**src/rtl/key_sel_if.sv**
```systemverilog
// Button/select bundle between the push-button front end and the
// running-light channels. The slave side is the key_sel_ctrl block.
interface key_sel_if;
    logic [2:0] key_n;
    logic [1:0] sel_0;
    logic [1:0] sel_1;
    logic [1:0] sel_2;
    logic [2:0] evt;

    modport master (
        output key_n,
        input  sel_0,
        input  sel_1,
        input  sel_2,
        input  evt
    );

    modport slave (
        input  key_n,
        output sel_0,
        output sel_1,
        output sel_2,
        output evt
    );
endinterface

```
**src/rtl/key_sel_ctrl.sv**
```systemverilog
// Three-channel push-button front end: each active-low key is synchronised,
// debounced and turned into a 2-bit pattern select. A short press advances
// the pattern, a long press forces it back to 0. Channels are independent.
module key_sel_ctrl #(
    parameter int DEB_CYCLES  = 1_000_000,
    parameter int LONG_CYCLES = 50_000_000,
    parameter int CNT_W       = 26
) (
    input  logic       clk,
    input  logic       rst,
    key_sel_if.slave   bus
);

    localparam logic [CNT_W-1:0] DEB_MAX  = CNT_W'(DEB_CYCLES - 1);
    localparam logic [CNT_W-1:0] LONG_MAX = CNT_W'(LONG_CYCLES - 1);

    typedef enum logic [1:0] {
        IDLE    = 2'd0,
        PRESSED = 2'd1,
        LONG    = 2'd2
    } state_t;

    logic [2:0]       sync_a;
    logic [2:0]       sync_b;
    logic [2:0]       stable;
    logic [CNT_W-1:0] dcnt [3];
    logic [CNT_W-1:0] hcnt [3];
    state_t           state [3];
    logic [1:0]       sel_r [3];
    logic [2:0]       evt_r;

    // Two-flop synchroniser; idles at 1 so reset looks like "released".
    always_ff @(posedge clk or posedge rst) begin
        if (rst) begin
            sync_a <= 3'b111;
            sync_b <= 3'b111;
        end else begin
            sync_a <= bus.key_n;
            sync_b <= sync_a;
        end
    end

    // Debounce: a new level is accepted only after DEB_CYCLES consecutive
    // mismatching cycles; any agreeing cycle restarts the count.
    always_ff @(posedge clk or posedge rst) begin
        if (rst) begin
            stable <= 3'b111;
            for (int i = 0; i < 3; i++) dcnt[i] <= '0;
        end else begin
            for (int i = 0; i < 3; i++) begin
                if (sync_b[i] != stable[i]) begin
                    if (dcnt[i] == DEB_MAX) begin
                        stable[i] <= sync_b[i];
                        dcnt[i]   <= '0;
                    end else begin
                        dcnt[i] <= dcnt[i] + 1'b1;
                    end
                end else begin
                    dcnt[i] <= '0;
                end
            end
        end
    end

    // Per-channel press FSM with registered select and one-cycle event.
    // Release is tested before long-press expiry so a coincident release wins.
    always_ff @(posedge clk or posedge rst) begin
        if (rst) begin
            evt_r <= '0;
            for (int i = 0; i < 3; i++) begin
                state[i] <= IDLE;
                hcnt[i]  <= '0;
                sel_r[i] <= 2'd0;
            end
        end else begin
            evt_r <= '0;
            for (int i = 0; i < 3; i++) begin
                case (state[i])
                    IDLE: begin
                        if (!stable[i]) begin
                            state[i] <= PRESSED;
                            hcnt[i]  <= '0;
                        end
                    end
                    PRESSED: begin
                        if (stable[i]) begin
                            sel_r[i] <= sel_r[i] + 2'd1;
                            evt_r[i] <= 1'b1;
                            state[i] <= IDLE;
                        end else if (hcnt[i] == LONG_MAX) begin
                            sel_r[i] <= 2'd0;
                            evt_r[i] <= 1'b1;
                            state[i] <= LONG;
                        end else begin
                            hcnt[i] <= hcnt[i] + 1'b1;
                        end
                    end
                    LONG: begin
                        // hcnt is held here so it cannot wrap on very long holds
                        if (stable[i]) state[i] <= IDLE;
                    end
                    default: state[i] <= IDLE;
                endcase
            end
        end
    end

    assign bus.sel_0 = sel_r[0];
    assign bus.sel_1 = sel_r[1];
    assign bus.sel_2 = sel_r[2];
    assign bus.evt   = evt_r;

endmodule

```
**src/flat_wrapper.sv**
```systemverilog
// flat-port wrapper written by rule: the top's interface ports become plain ports
module key_sel_ctrl_flat 
#(
    parameter int DEB_CYCLES  = 1_000_000,
    parameter int LONG_CYCLES = 50_000_000,
    parameter int CNT_W       = 26
)
  (clk, rst, bus_key_n, bus_sel_0, bus_sel_1, bus_sel_2, bus_evt);
  key_sel_if bus_i ();
  input  logic clk;
  input  logic rst;
  input wire logic [$bits(bus_i.key_n)-1:0] bus_key_n;
  output wire logic [$bits(bus_i.sel_0)-1:0] bus_sel_0;
  output wire logic [$bits(bus_i.sel_1)-1:0] bus_sel_1;
  output wire logic [$bits(bus_i.sel_2)-1:0] bus_sel_2;
  output wire logic [$bits(bus_i.evt)-1:0] bus_evt;
  assign bus_i.key_n = bus_key_n;
  assign bus_sel_0 = bus_i.sel_0;
  assign bus_sel_1 = bus_i.sel_1;
  assign bus_sel_2 = bus_i.sel_2;
  assign bus_evt = bus_i.evt;
  key_sel_ctrl #(.DEB_CYCLES(DEB_CYCLES), .LONG_CYCLES(LONG_CYCLES), .CNT_W(CNT_W)) u_core (.clk(clk), .rst(rst), .bus(bus_i));
endmodule
```
**config.mk**
```make
export PLATFORM = asap7
export DESIGN_NAME = key_sel_ctrl_flat
export DESIGN_NICKNAME = d
export VERILOG_FILES = /design/src/rtl/key_sel_if.sv /design/src/rtl/key_sel_ctrl.sv /design/src/flat_wrapper.sv
export SDC_FILE = /design/constraint.sdc
export NUM_CORES = 1
export LEC_CHECK = 0
export ABC_AREA = 0
export BUFFER_PORTS_ARGS = -buffer_cell BUFx2_ASAP7_75t_R
export CAP_MARGIN = 40
export CORE_ASPECT_RATIO = 0.8
export CORE_MARGIN = 2
export CORE_UTILIZATION = 45
export CORNER = WC
export CTS_CLUSTER_DIAMETER = 15
export DETAILED_ROUTE_END_ITERATION = 12
export GPL_ROUTABILITY_DRIVEN = 0
export GPL_TIMING_DRIVEN = 0
export SYNTH_ARGS = -nofsm -noshare
export SYNTH_HDL_FRONTEND = slang
export SYNTH_SLANG_ARGS = --single-unit
```
**constraint.sdc**
```tcl
# times in ps, capacitances in fF
create_clock -name clk -period 1715 [get_ports clk]
set_input_delay 343 -clock clk [delete_from_list [all_inputs] [get_ports clk]]
set_output_delay 343 -clock clk [all_outputs]
set_load 3 [all_outputs]
```
Yosys cells after proc, flatten, opt, wreduce, memory -nomap -nowiden
Cells that the tools add are included.

Logic and storage cells: 126. Bits in registers: 180.

Add/subtract/negate cells: 9. Equality and inequality tests: 30. Multiplexer cells: 48. Reductions and logical operators: 21.

Operator list (number): two-way mux 26 bit (15); adder 26 x 1 -> 26 bit, second input constant (6); one-hot mux 26 bit (2 select lines) (3); equality test 26 x 20 -> 1 bit, second input constant (3); equality test 26 bit, second input constant (3); two-way mux 2 bit (18); inequality test 2 bit, second input constant (9); one-hot mux 2 bit (3 select lines) (3); AND reduction 2 bit (6); AND reduction 4 bit (3); nonzero test 2 bit (6); two-way mux 1 bit (9); inequality test 3 x 1 -> 1 bit, second input constant (3); AND reduction 3 bit (3); adder 2 x 1 -> 2 bit, second input constant (3); equality test 2 x 1 -> 1 bit, second input constant (3); equality test 2 bit, second input constant (3); logical NOT 2 bit (3); inequality test 2 x 1 -> 1 bit, second input constant (3); inequality test 1 bit (3).

Depth between registers and ports, before layout
Gate-level depths: netlist of the first run.

Word-level depth: 4. Gate-level depth with buffers: 9. Mapped depth without buffers: 7.

Worst setup path after synthesis of the first run
Ideal clock, no wire load.

Path kind: flip-flop to flip-flop. From: register u_core.dcnt[0] (netlist name). To: register u_core.dcnt[25] (netlist name). Library setup time: 33.3 ps. Cell stages (with the launch flop): 8. Buffers on the path: 1. Arrival time: 550.8 ps. Period minus slack after synthesis: 584.1 ps. Path slack: 1130.9 ps. Cell sequence: DFFASRHQNx1 > OR5x1 > OR4x1 > OR4x1 > BUFx3 > OR4x1 > XOR2x2 > AND2x4.

Word-level cells in the longest chain between the ends: 3. Elaborated cells on any way between the ends: 4.

RTL lines: from (decl) (RTL line key_sel_ctrl.sv:26) `logic [CNT_W-1:0] dcnt [3];`; from (signal, indexed assignment) (RTL line key_sel_ctrl.sv:56) `dcnt[i] <= dcnt[i] + 1'b1;`; adder 26 x 1 -> 26 bit or equality test 26 x 20 -> 1 bit (tied branches) (RTL line key_sel_ctrl.sv:56, key_sel_ctrl.sv:52); two-way mux 26 bit * (RTL line key_sel_ctrl.sv:52) `if (dcnt[i] == DEB_MAX) begin`; two-way mux 26 bit * (RTL line key_sel_ctrl.sv:51) `if (sync_b[i] != stable[i]) begin`.

Every way passes the cells marked *; elsewhere a longest branch is shown, timed or not. A chain may end at the register's enable or synchronous reset.

Worst setup path in the final report of the first run
From: register u_core.sel_r (netlist bit u_core.bus.sel_1[0]). To: output port bus_sel_1[0].

RTL lines: from (decl) (RTL line key_sel_ctrl.sv:29) `logic [1:0] sel_r [3];`; from (signal, indexed assignment) (RTL line key_sel_ctrl.sv:87) `sel_r[i] <= sel_r[i] + 2'd1;`; to (decl) (RTL line flat_wrapper.sv:14) `output wire logic [$bits(bus_i.sel_1)-1:0] bus_sel_1;`.

No word-level cell between the ends.

==> out/results.ini, run 1 <==
[clocking]
cts.repair.resized = 0
clk_pin_slew_worst_paths_ps = 25
cts_root_buf = BUFx4
postCtsSetupBuffers = 0
cts_buffers = 17
clock_sinks = 180
cts_hold_buf = 0
insertion_delay_ps = 128
cts_tree = done
clk_path_buf_depth = 2
htreeDepth = 4

[floorplan]
chipWidth_microns = 23.6
initial_utilization = 0.462
dieArea_sq_um = 466
ios = 14
core_sq_um = 301
die_h_microns = 19.7
num_rows = 57

[placement]
port-buffer-count = 13
dp_hpwl_microns = 1690
dpl.cell_count = 1249

[timing]
max_slew.worst_pin.slew_ps = 126
hold_viol_final = 0
setup_viol = 0
rsz0062_at_grt = false
clock.fmax_mhz = 1530
setup_tns_ps = 0
post-route-period-util = 0.381
hold_ws_ps = 66.6
slew_headroom = 0.608
finalCriticalPeriod_ps = 654
slew_viol_final = 0
skew_ps = 8.54

[finish]
syn2layout_area_growth_pct = 13.8
nets = 1159
drive_above_1_share = 0.207
n_antenna_cell = 0
fillCellCount = 1570
mostFrequentLayoutCells = 180 x DFFASRHQNx1, 180 x TIEHIx1, 79 x INVx1
stdcell_count = 1281

[worst_setup_path]
rrSetupSlack_ps = 1089
ff2ff_path_depth = 7
critical_path.max_stage_delay_ps = 107
r2r-end = u_core.dcnt[25]
endpoint_kind = output port
path_max_fanout = 3
r2r-start = u_core.dcnt[0]
worstSetupStartpointType = flip-flop
criticalPathCategory = flip-flop to output port
worstPathCellList = INVx1, BUFx2
critical_path_required_ps = 1372
arrival_ps = 311
crit_slowest_cell = DFFASRHQNx1

[worst_hold_path]
hold_path_depth = 1
worstHoldStart = u_core.sync_a[2]
holdCritPathClass = flip-flop to flip-flop
whs_endpoint = u_core.sync_b[2]

[global_route]
grtUsageTotal = 0.0638
grt_overflow_total = 0
grt_pass1_wl_microns = 4020
grt_max_degree = 39
grt_pass1_vias = 8258

[routing]
drt_iter0_drc = 252
route.detailed.wl_per_inst_microns = 1.87
routed_wl_microns = 2400
dr.pass1.iters = 3
drc = 0
routed_via_density = 7.21
ant_nets = 0
vias = 9235

[flow_run]
drv_cap = 0

[yosys]
syn_area_sq_um = 139
ys_types = 32
avgSynthCellArea_sq_um = 0.148
synthCells = 938
ys_warn_count = 1
ys_ff_latch = 180
ys_seq_area_frac = 0.491

[power]
pwr_density_cell_mw_per_mm2 = 924
vdd.ir_drop.worst_mv = 0.579
p_leak_nw = 1800

[run_status]
status = complete, no violations

worst max-delay path: cells and delay by family, from the launching register on:
family | cells | cell delay (ps)
flops | 1 | 107
buf+inv | 2 | 77
how the worst max path moves through the flow:
stage / to / from / cells past startpoint
floorplan: u_core.stable[0] / rst / 1
CTS: bus_sel_1[0] / u_core.bus.sel_1[0] / 2
global placement: u_core.sync_a[1] / rst / 2
global route: bus_sel_1[0] / u_core.bus.sel_1[0] / 2
detailed placement: u_core.dcnt[25] / u_core.dcnt[0] / 7
finish: bus_sel_1[0] / u_core.bus.sel_1[0] / 2
registers in the layout, indices dropped and copies added (netlist names):
| signal | count |
|---|---|
| u_core.stable | 3 |
| u_core.sync_a | 3 |
| u_core.bus.sel_1 | 2 |
| u_core.dcnt | 78 |
| u_core.state | 6 |
| u_core.hcnt | 78 |
| u_core.bus.evt | 3 |
| u_core.bus.sel_2 | 2 |
| u_core.sync_b | 3 |
| u_core.bus.sel_0 | 2 |
metrics by stage:
step                setup WS (ps)  total power (W)   util  cell area [sq um]
finish                       1061         0.000146  0.526                158
global route                 1039         0.000152  0.526                158
CTS                          1053         0.000148  0.526                158
detailed placement           1093        0.0000671  0.508                153
global placement             -112        0.0000662  0.502                151
floorplan                     257        0.0000653      -                147
cells by family (layout without fill, tap and decap cells):
group | Yosys count | after routing | synth area share
simple gates | 400 | 400 | 0.266
buf+inv | 123 | 173 | 0.0485
compound gates | 208 | 208 | 0.164
xor+xnor | 26 | 26 | 0.0301
flops | 180 | 180 | 0.491
other cells | 1 | 180 | 0.000315
synth_stat cells:
| cell type | number | area, sq um |
|---|---|---|
| AND2x2 | 32 | 2.80 |
| AND2x4 | 1 | 0.146 |
| AND3x1 | 67 | 5.86 |
| AND3x2 | 1 | 0.102 |
| AND4x1 | 22 | 2.25 |
| AND5x1 | 8 | 0.933 |
| AO21x1 | 58 | 5.07 |
| AO31x2 | 1 | 0.233 |
| AO32x1 | 8 | 0.933 |
| AOI211x1 | 9 | 1.57 |
| AOI21x1 | 20 | 2.33 |
| AOI22x1 | 1 | 0.146 |
| BUFx2 | 36 | 2.62 |
| BUFx3 | 7 | 0.612 |
| DFFASRHQNx1 | 180 | 68.2 |
| INVx1 | 80 | 3.50 |
| NAND2x1 | 52 | 4.55 |
| NAND2x2 | 1 | 0.146 |
| NOR2x1 | 34 | 2.97 |
| NOR3x1 | 3 | 0.481 |
| OA211x2 | 2 | 0.233 |
| OA21x2 | 43 | 4.39 |
| OAI21x1 | 62 | 7.23 |
| OAI22x1 | 4 | 0.583 |
| OR2x2 | 42 | 3.67 |
| OR3x1 | 77 | 6.74 |
| OR4x1 | 44 | 4.49 |
| OR5x1 | 16 | 1.87 |
| TIEHIx1 | 1 | 0.0437 |
| XNOR2x1 | 1 | 0.175 |
| XNOR2x2 | 7 | 1.12 |
| XOR2x2 | 18 | 2.89 |
final cells by class:
cell class              instances  area [sq um]  share of cell area
clock buffers                  24          4.48              0.0283
repair buffers                 18          2.55              0.0161
plain buffers                  43          3.24              0.0205
tie cells                     180          7.87              0.0498
multi-input cells             634          63.9               0.404
clock inverters                 8         0.962             0.00609
well taps                     114          3.32              0.0210
flip-flops and latches        180          68.2               0.432
inverters                      80          3.54              0.0224
metal layers:
metal  wire, microns  up-vias  track usage
M1                 -     3545            -
M2              1150     5352        0.172
M3              1090      313        0.113
M4               141       25       0.0189
M5                23        0      0.00979
M6                 0        0            0
M7                 0        -            0
report_power, final:
group	switching [W]	total (W)	internal [W]
Sequential	0.000000590	0.0000571	0.0000561
Clock	0.0000365	0.0000805	0.0000439
Combinational	0.00000525	0.00000861	0.00000199
(Power assumes the default switching activity.)
==> inputs of run 2 (changes only) <==
--- a/config.mk
+++ b/config.mk
@@ -5,7 +5,7 @@
 export SDC_FILE = /design/constraint.sdc
 export NUM_CORES = 1
 export LEC_CHECK = 0
-export ABC_AREA = 0
+export ABC_AREA = 1
 export BUFFER_PORTS_ARGS = -buffer_cell BUFx2_ASAP7_75t_R
 export CAP_MARGIN = 40
 export CORE_ASPECT_RATIO = 0.8
==> constraint.sdc (replaced) <==
# times in ps, capacitances in fF
create_clock -name clk -period 550 [get_ports clk]
set_input_delay 110 -clock clk [delete_from_list [all_inputs] [get_ports clk]]
set_output_delay 110 -clock clk [all_outputs]
set_load 3 [all_outputs]
==> run 2 against run 1 <==
Net effect: sequential cell count stayed put; critical path type is now flip-flop to flip-flop; non-clock buffer count decreased by 16; count of clock-buffer cells in the layout is 6 lower; utilization decreased by 0.47 points; via count increased by 22%.
==> out/results.ini, run 2 <==
[run_status]
status = complete, no violations

[finish]
syn2layout_area_growth_pct = 12.7
mostFrequentLayoutCells = 229 x NOR2x1, 211 x NAND2x1, 180 x DFFASRHQNx1, 180 x TIEHIx1, 178 x INVx1
final_common_cell = NOR2x1
nets = 1559  ; +35%
stdcell_count = 1695  ; +32%
n_antenna_cell = 0  ; unchanged
drive_above_1_share = 0.149  ; -0.0580
top_regs = u_core.dcnt: 78 flops, u_core.hcnt: 78 flops, u_core.state: 6 flops
fillCellCount = 2091  ; +33%
final_area_sq_um = 198  ; +25%

[routing]
top_layer = M5
route.detailed.wl_per_inst_microns = 1.79  ; -4.3%
vias = 11300  ; +22%
drc = 0  ; unchanged
routed_wl_microns = 3030  ; +27%
drt_iter0_drc = 257  ; +2.0%
dr.pass1.iters = 3  ; unchanged
dr_wl_m4_microns = 155  ; +9.9%
ant_nets = 0  ; unchanged
wl_m3_microns = 1390  ; +28%
routed_via_density = 6.66  ; -7.6%
wl_m2_microns = 1440  ; +26%

[global_route]
grt_pass1_wl_microns = 5040  ; +25%
grtUsageTotal = 0.0667  ; +0.00285
grt_max_degree = 56  ; +44%
grt_overflow_total = 0  ; unchanged
grt_pass1_vias = 10200  ; +24%

[yosys]
ys_top_cells_by_count = 229 x NOR2x1, 211 x NAND2x1, 180 x DFFASRHQNx1
yosysTopAreaCell = DFFASRHQNx1
syn_area_sq_um = 175  ; +26%
avgSynthCellArea_sq_um = 0.131  ; -11%
ys_warn_count = 1  ; unchanged
ys_types = 27  ; -16%
synth_top_area_frac = 0.389  ; -0.102
synthTopCellsByArea = DFFASRHQNx1 39%, NOR2x1 11%, NAND2x1 11%
ys_ff_latch = 180  ; unchanged
synth_top_flop_cell = DFFASRHQNx1
synth_most_common_cell = NOR2x1
ys_seq_area_frac = 0.389  ; -0.102
ys_async_sr_fraction = 1.00  ; unchanged
synthCells = 1337  ; +43%

[power]
p_total_w = 0.000531  ; +260%
vdd.ir_drop.worst_mv = 2.67  ; +360%
p_leak_nw = 2150  ; +19%
pwr_density_cell_mw_per_mm2 = 2680  ; +190%

[timing]
rsz0062_at_grt = false
slew_viol_final = 0  ; unchanged
layout_setup_ws_ps = 32.4  ; -1029 ps
clock.fmax_mhz = 1930
skew_ps = 11.0  ; +2.45 ps
slew_headroom = 0.356  ; -0.252
setup_tns_ps = 0  ; unchanged
setup_viol = 0  ; unchanged
finalCriticalPeriod_ps = 518
hold_viol_final = 0  ; unchanged
max_slew.worst_pin.slew_ps = 206  ; +80.5 ps
post-route-period-util = 0.941

[placement]
dpl.cell_count = 1660  ; +33%
port-buffer-count = 13  ; unchanged
dp_hpwl_microns = 2270  ; +35%
dpl_cell_area_sq_um = 189  ; +24%
dp_slack_ps = 40.6  ; -1052 ps

[floorplan]
chipWidth_microns = 26.1  ; +10%
ios = 14  ; unchanged
dieArea_sq_um = 565  ; +21%
num_rows = 64  ; +12%
initial_utilization = 0.462  ; about the same
die_h_microns = 21.7  ; +9.9%
core_sq_um = 380  ; +26%

[clocking]
cts_buffers = 17  ; unchanged
cts_tree = done
clk_pin_slew_worst_paths_ps = 22  ; -4 ps
clock_sinks = 180  ; unchanged
htreeDepth = 4  ; unchanged
insertion_delay_ps = 120  ; -8 ps
cts_root_buf = BUFx8
clk_path_buf_depth = 2  ; unchanged
postCtsSetupBuffers = 0  ; unchanged

[worst_setup_path]
worstSetupStartpointType = flip-flop
critical_path_required_ps = 630  ; -742 ps
path_max_fanout = 10  ; +7
arrival_ps = 598  ; +287 ps
criticalPathCategory = flip-flop to flip-flop
endpoint_kind = flip-flop

[worst_hold_path]
holdCritPathClass = primary input to async pin

[flow_run]
drv_cap = 0  ; unchanged

==> run 2: cell type report <==
type / count / area, sq um / share of cell area
Inverter: 182 / 8.11 / 0.0410
Clock buffer: 18 / 5.48 / 0.0277
Tap cell: 128 / 3.73 / 0.0189
Tie cell: 180 / 7.87 / 0.0398
Sequential cell: 180 / 68.2 / 0.345
Timing Repair Buffer: 19 / 2.36 / 0.0119
Multi-Input combinational cell: 948 / 96.9 / 0.490
Clock inverter: 14 / 2.84 / 0.0144
Buffer: 26 / 2.25 / 0.0114
==> run 2: cells by family (layout without fill, tap and decap cells) <==
logic type | after synthesis | in the layout | share of synthesized area
buf+inv | 208 | 259 | 0.0584
simple gates | 666 | 666 | 0.357
other cells | 1 | 180 | 0.000249
xor+xnor | 56 | 56 | 0.0512
flops | 180 | 180 | 0.389
compound gates | 226 | 226 | 0.144
==> run 2: timing repair <==
item / in CTS / in global routing
gates resized for setup: 0 / 0
hold buffers: 3 / 0
hold endpoints to repair: 3 / 0
==> run 2: path summary, 6_finish.rpt <==
check                                 startpoint                to  slack, ps  cells past startpoint
worst min register to register  u_core.sync_a[0]  u_core.sync_b[0]         62                      1
worst min-delay path                         rst   u_core.hcnt[35]         15                      2
min in group clk                    bus_key_n[0]  u_core.sync_a[0]         19                      2
worst max-delay path             u_core.hcnt[43]   u_core.hcnt[29]         32                      9
max in group asynchronous                    rst  u_core.sync_a[0]        362                      3
worst max register to register   u_core.hcnt[43]   u_core.hcnt[29]         32                      9
==> run 2: power breakdown <==
group / leakage, nW / switching (W) / internal, W
logic: 1660 / 0.0000188 / 0.00000576
registers: 341 / 0.00000143 / 0.000175
clock network: 148 / 0.000145 / 0.000183
total: 2150 / 0.000165 / 0.000364
==> run 2: worst max-delay path, stage by stage, from the launching register on <==
cell	delay [ps]
DFFASRHQNx1	116
INVx2	32
NAND2x1	28
NOR2x1	25
NAND2x1	25
NOR2x1	25
AOI21x1	75
NAND2x2	65
BUFx6f	57
OAI21x1	23
==> run 2: through the flow <==
step	util	hold slack, ps
6_report	0.521	15.4
5_1_grt	0.521	9.61
4_1_cts	0.521	12.2
3_5_place_dp	0.498	69.8
3_3_place_gp	0.495	68.0
2_1_floorplan	-	67.2
==> run 2: layer usage <==
metal  vias up  GRT usage
M1        4473          -
M2        6462      0.179
M3         336      0.119
M4          26     0.0163
M5           0     0.0132
M6           0          0
M7           -          0
==> inputs of run 3 (changes only) <==
--- a/config.mk
+++ b/config.mk
@@ -8,7 +8,6 @@
 export ABC_AREA = 1
 export BUFFER_PORTS_ARGS = -buffer_cell BUFx2_ASAP7_75t_R
 export CAP_MARGIN = 40
-export CORE_ASPECT_RATIO = 0.8
 export CORE_MARGIN = 2
 export CORE_UTILIZATION = 45
 export CORNER = WC
==> constraint.sdc (replaced) <==
# times in ps, capacitances in fF
create_clock -name clk -period 645 [get_ports clk]
set_input_delay 129 -clock clk [delete_from_list [all_inputs] [get_ports clk]]
set_output_delay 129 -clock clk [all_outputs]
set_load 3 [all_outputs]
==> run 3 against run 2 <==
Net effect: global-route usage is 0.12 points higher; combinational power down 13%; final cell count grew 1.0%; clock power is 36% lower; register-to-register slack gained 96 ps; critical path type unchanged; largest cell class unchanged.
==> out/results.ini, run 3 (same netlist as run 2, synthesis figures left out) <==
[worst_hold_path]
worstHoldStart = bus_key_n[0]
holdCritPathClass = primary input to flip-flop
hold_path_depth = 2
whs_endpoint = u_core.sync_a[0]

[clocking]
clk_path_buf_depth = 2  ; unchanged
postCtsSetupBuffers = 0  ; unchanged
cts.repair.resized = 0  ; unchanged
cts_tree = done
insertion_delay_ps = 135  ; +15 ps
clock_sinks = 180  ; unchanged
htreeDepth = 4  ; unchanged
cts_root_buf = BUFx4
cts_buffers = 17  ; unchanged
clk_pin_slew_worst_paths_ps = 26  ; +4 ps

[timing]
slew_headroom = 0.368  ; +0.0116
max_slew.worst_pin.slew_ps = 202  ; -3.72 ps
rsz0062_at_grt = false
slew_viol_final = 0  ; unchanged
setup_viol = 0  ; unchanged
finalCriticalPeriod_ps = 517  ; -0.784 ps
post-route-period-util = 0.801  ; -0.140
clock.fmax_mhz = 1930  ; +0.15%
skew_ps = 8.26  ; -2.74 ps
hold_viol_final = 0  ; unchanged
setup_tns_ps = 0  ; unchanged
hold_ws_ps = 19.8  ; +4.43 ps

[global_route]
grt_overflow_total = 0  ; unchanged
grt_pass1_vias = 10500  ; +2.1%
grtUsageTotal = 0.0678  ; +0.00116
grt_max_degree = 66  ; +18%
grt_pass1_wl_microns = 5010  ; -0.46%

[floorplan]
die_h_microns = 23.7  ; +9.6%
core_sq_um = 382  ; +0.61%
dieArea_sq_um = 564  ; -0.18%
num_rows = 72  ; +13%
ios = 14  ; unchanged
chipWidth_microns = 23.7  ; -8.9%
initial_utilization = 0.459  ; -0.00282

[routing]
wl_m2_microns = 1300  ; -9.7%
drt_iter0_drc = 103  ; -60%
dr_wl_m4_microns = 140  ; -9.7%
route.detailed.wl_per_inst_microns = 1.77  ; -1.1%
routed_wl_microns = 3030  ; about the same
drc = 0  ; unchanged
dr.pass1.iters = 3  ; unchanged
ant_nets = 0  ; unchanged
routed_via_density = 6.56  ; -1.6%
vias = 11200  ; -0.59%
wl_m3_microns = 1540  ; +11%

[finish]
final_common_cell = NOR2x1
utilization = 0.511  ; -0.00963
drive_above_1_share = 0.150  ; +0.000543
final_area_sq_um = 195  ; -1.2%
syn2layout_area_growth_pct = 11.3
mostFrequentLayoutCells = 229 x NOR2x1, 211 x NAND2x1, 180 x DFFASRHQNx1, 180 x TIEHIx1, 178 x INVx1
nets = 1560  ; +0.064%
top_regs = u_core.dcnt: 78 flops, u_core.hcnt: 78 flops, u_core.state: 6 flops
n_antenna_cell = 0  ; unchanged

[worst_setup_path]
endpoint_kind = flip-flop
r2r-start = u_core.hcnt[0]
path_max_fanout = 10  ; unchanged
arrival_ps = 614  ; +16 ps
ff2ff_path_depth = 9  ; unchanged
criticalPathCategory = flip-flop to flip-flop
rrSetupSlack_ps = 128  ; +96 ps
critical_path_required_ps = 742  ; +112 ps
r2r-end = u_core.hcnt[7]
worstSetupStartpointType = flip-flop

[placement]
port-buffer-count = 13  ; unchanged
dpl_cell_area_sq_um = 190  ; +0.31%
dp_hpwl_microns = 2260  ; -0.61%

[power]
vdd.ir_drop.worst_mv = 1.15  ; -57%
pwr_density_cell_mw_per_mm2 = 1960  ; -27%
p_leak_nw = 2100  ; -2.2%

[run_status]
status = complete, no violations

[flow_run]
drv_cap = 0  ; unchanged

run 3: where the power goes:
group / leakage, nW / switching [W] / total, W / internal (W)
Clock: 97.7 / 0.0000998 / 0.000209 / 0.000110
Sequential: 341 / 0.00000119 / 0.000151 / 0.000149
Combinational: 1660 / 0.0000161 / 0.0000229 / 0.00000518
run 3: worst max-delay path by stage:
| stage | start | to | slack (ps) | cells after the start |
|---|---|---|---|---|
| 2_1_floorplan | rst | u_core.stable[0] | 142 | 1 |
| 3_3_place_gp | rst | u_core.sync_a[0] | -35 | 2 |
| 3_5_place_dp | u_core.hcnt[0] | u_core.hcnt[0] | 132 | 9 |
| 4_1_cts | u_core.hcnt[0] | u_core.hcnt[1] | 129 | 9 |
| 5_1_grt | u_core.hcnt[0] | u_core.hcnt[1] | 102 | 9 |
| 6_report | u_core.hcnt[0] | u_core.hcnt[7] | 128 | 9 |
run 3: what timing repair did:
item                                    in CTS  in global routing
endpoints found under the setup margin       0                  0
hold buffers                                 4                  0
endpoints found under the hold margin        4                  0
run 3: critical path, cell delays in order, from the launching register on:
cell and delay [ps]:
DFFASRHQNx1 120, NOR2x2 44, NAND2x2 49, NOR2x2 47, NAND2x2 31, OAI21x1 32, NOR2x2 58, BUFx6f 53
NAND2x1 21, OAI21x1 14
run 3: per-stage QoR:
step,setup slack (ps),power (W),cells
after CTS,129,0.000389,1712
after detailed placement,132,0.000177,1676
final,128,0.000383,1712
after global placement,-35.2,0.000175,1673
after floorplan,142,0.000172,1516
after global routing,102,0.000399,1712
run 3: layer usage:
layer / up-vias / track usage / share of wire
M2: 6428 / 0.157 / 0.43
M4: 35 / 0.0168 / 0.046
M1: 4475 / - / -
M6: 0 / 0 / 0
M7: - / 0 / 0
M5: 0 / 0.0177 / 0.016
M3: 292 / 0.139 / 0.51
run 3: layout make-up:
type / count / area [sq um]
fill: 2107 / 187
multi-input combinational: 948 / 96.9
sequential: 180 / 68.2
inverter: 182 / 8.11
tie: 180 / 7.87
tap: 144 / 4.20
clock buffer: 23 / 4.17
timing repair buffer: 20 / 2.55
buffer: 26 / 2.25
clock inverter: 9 / 1.04
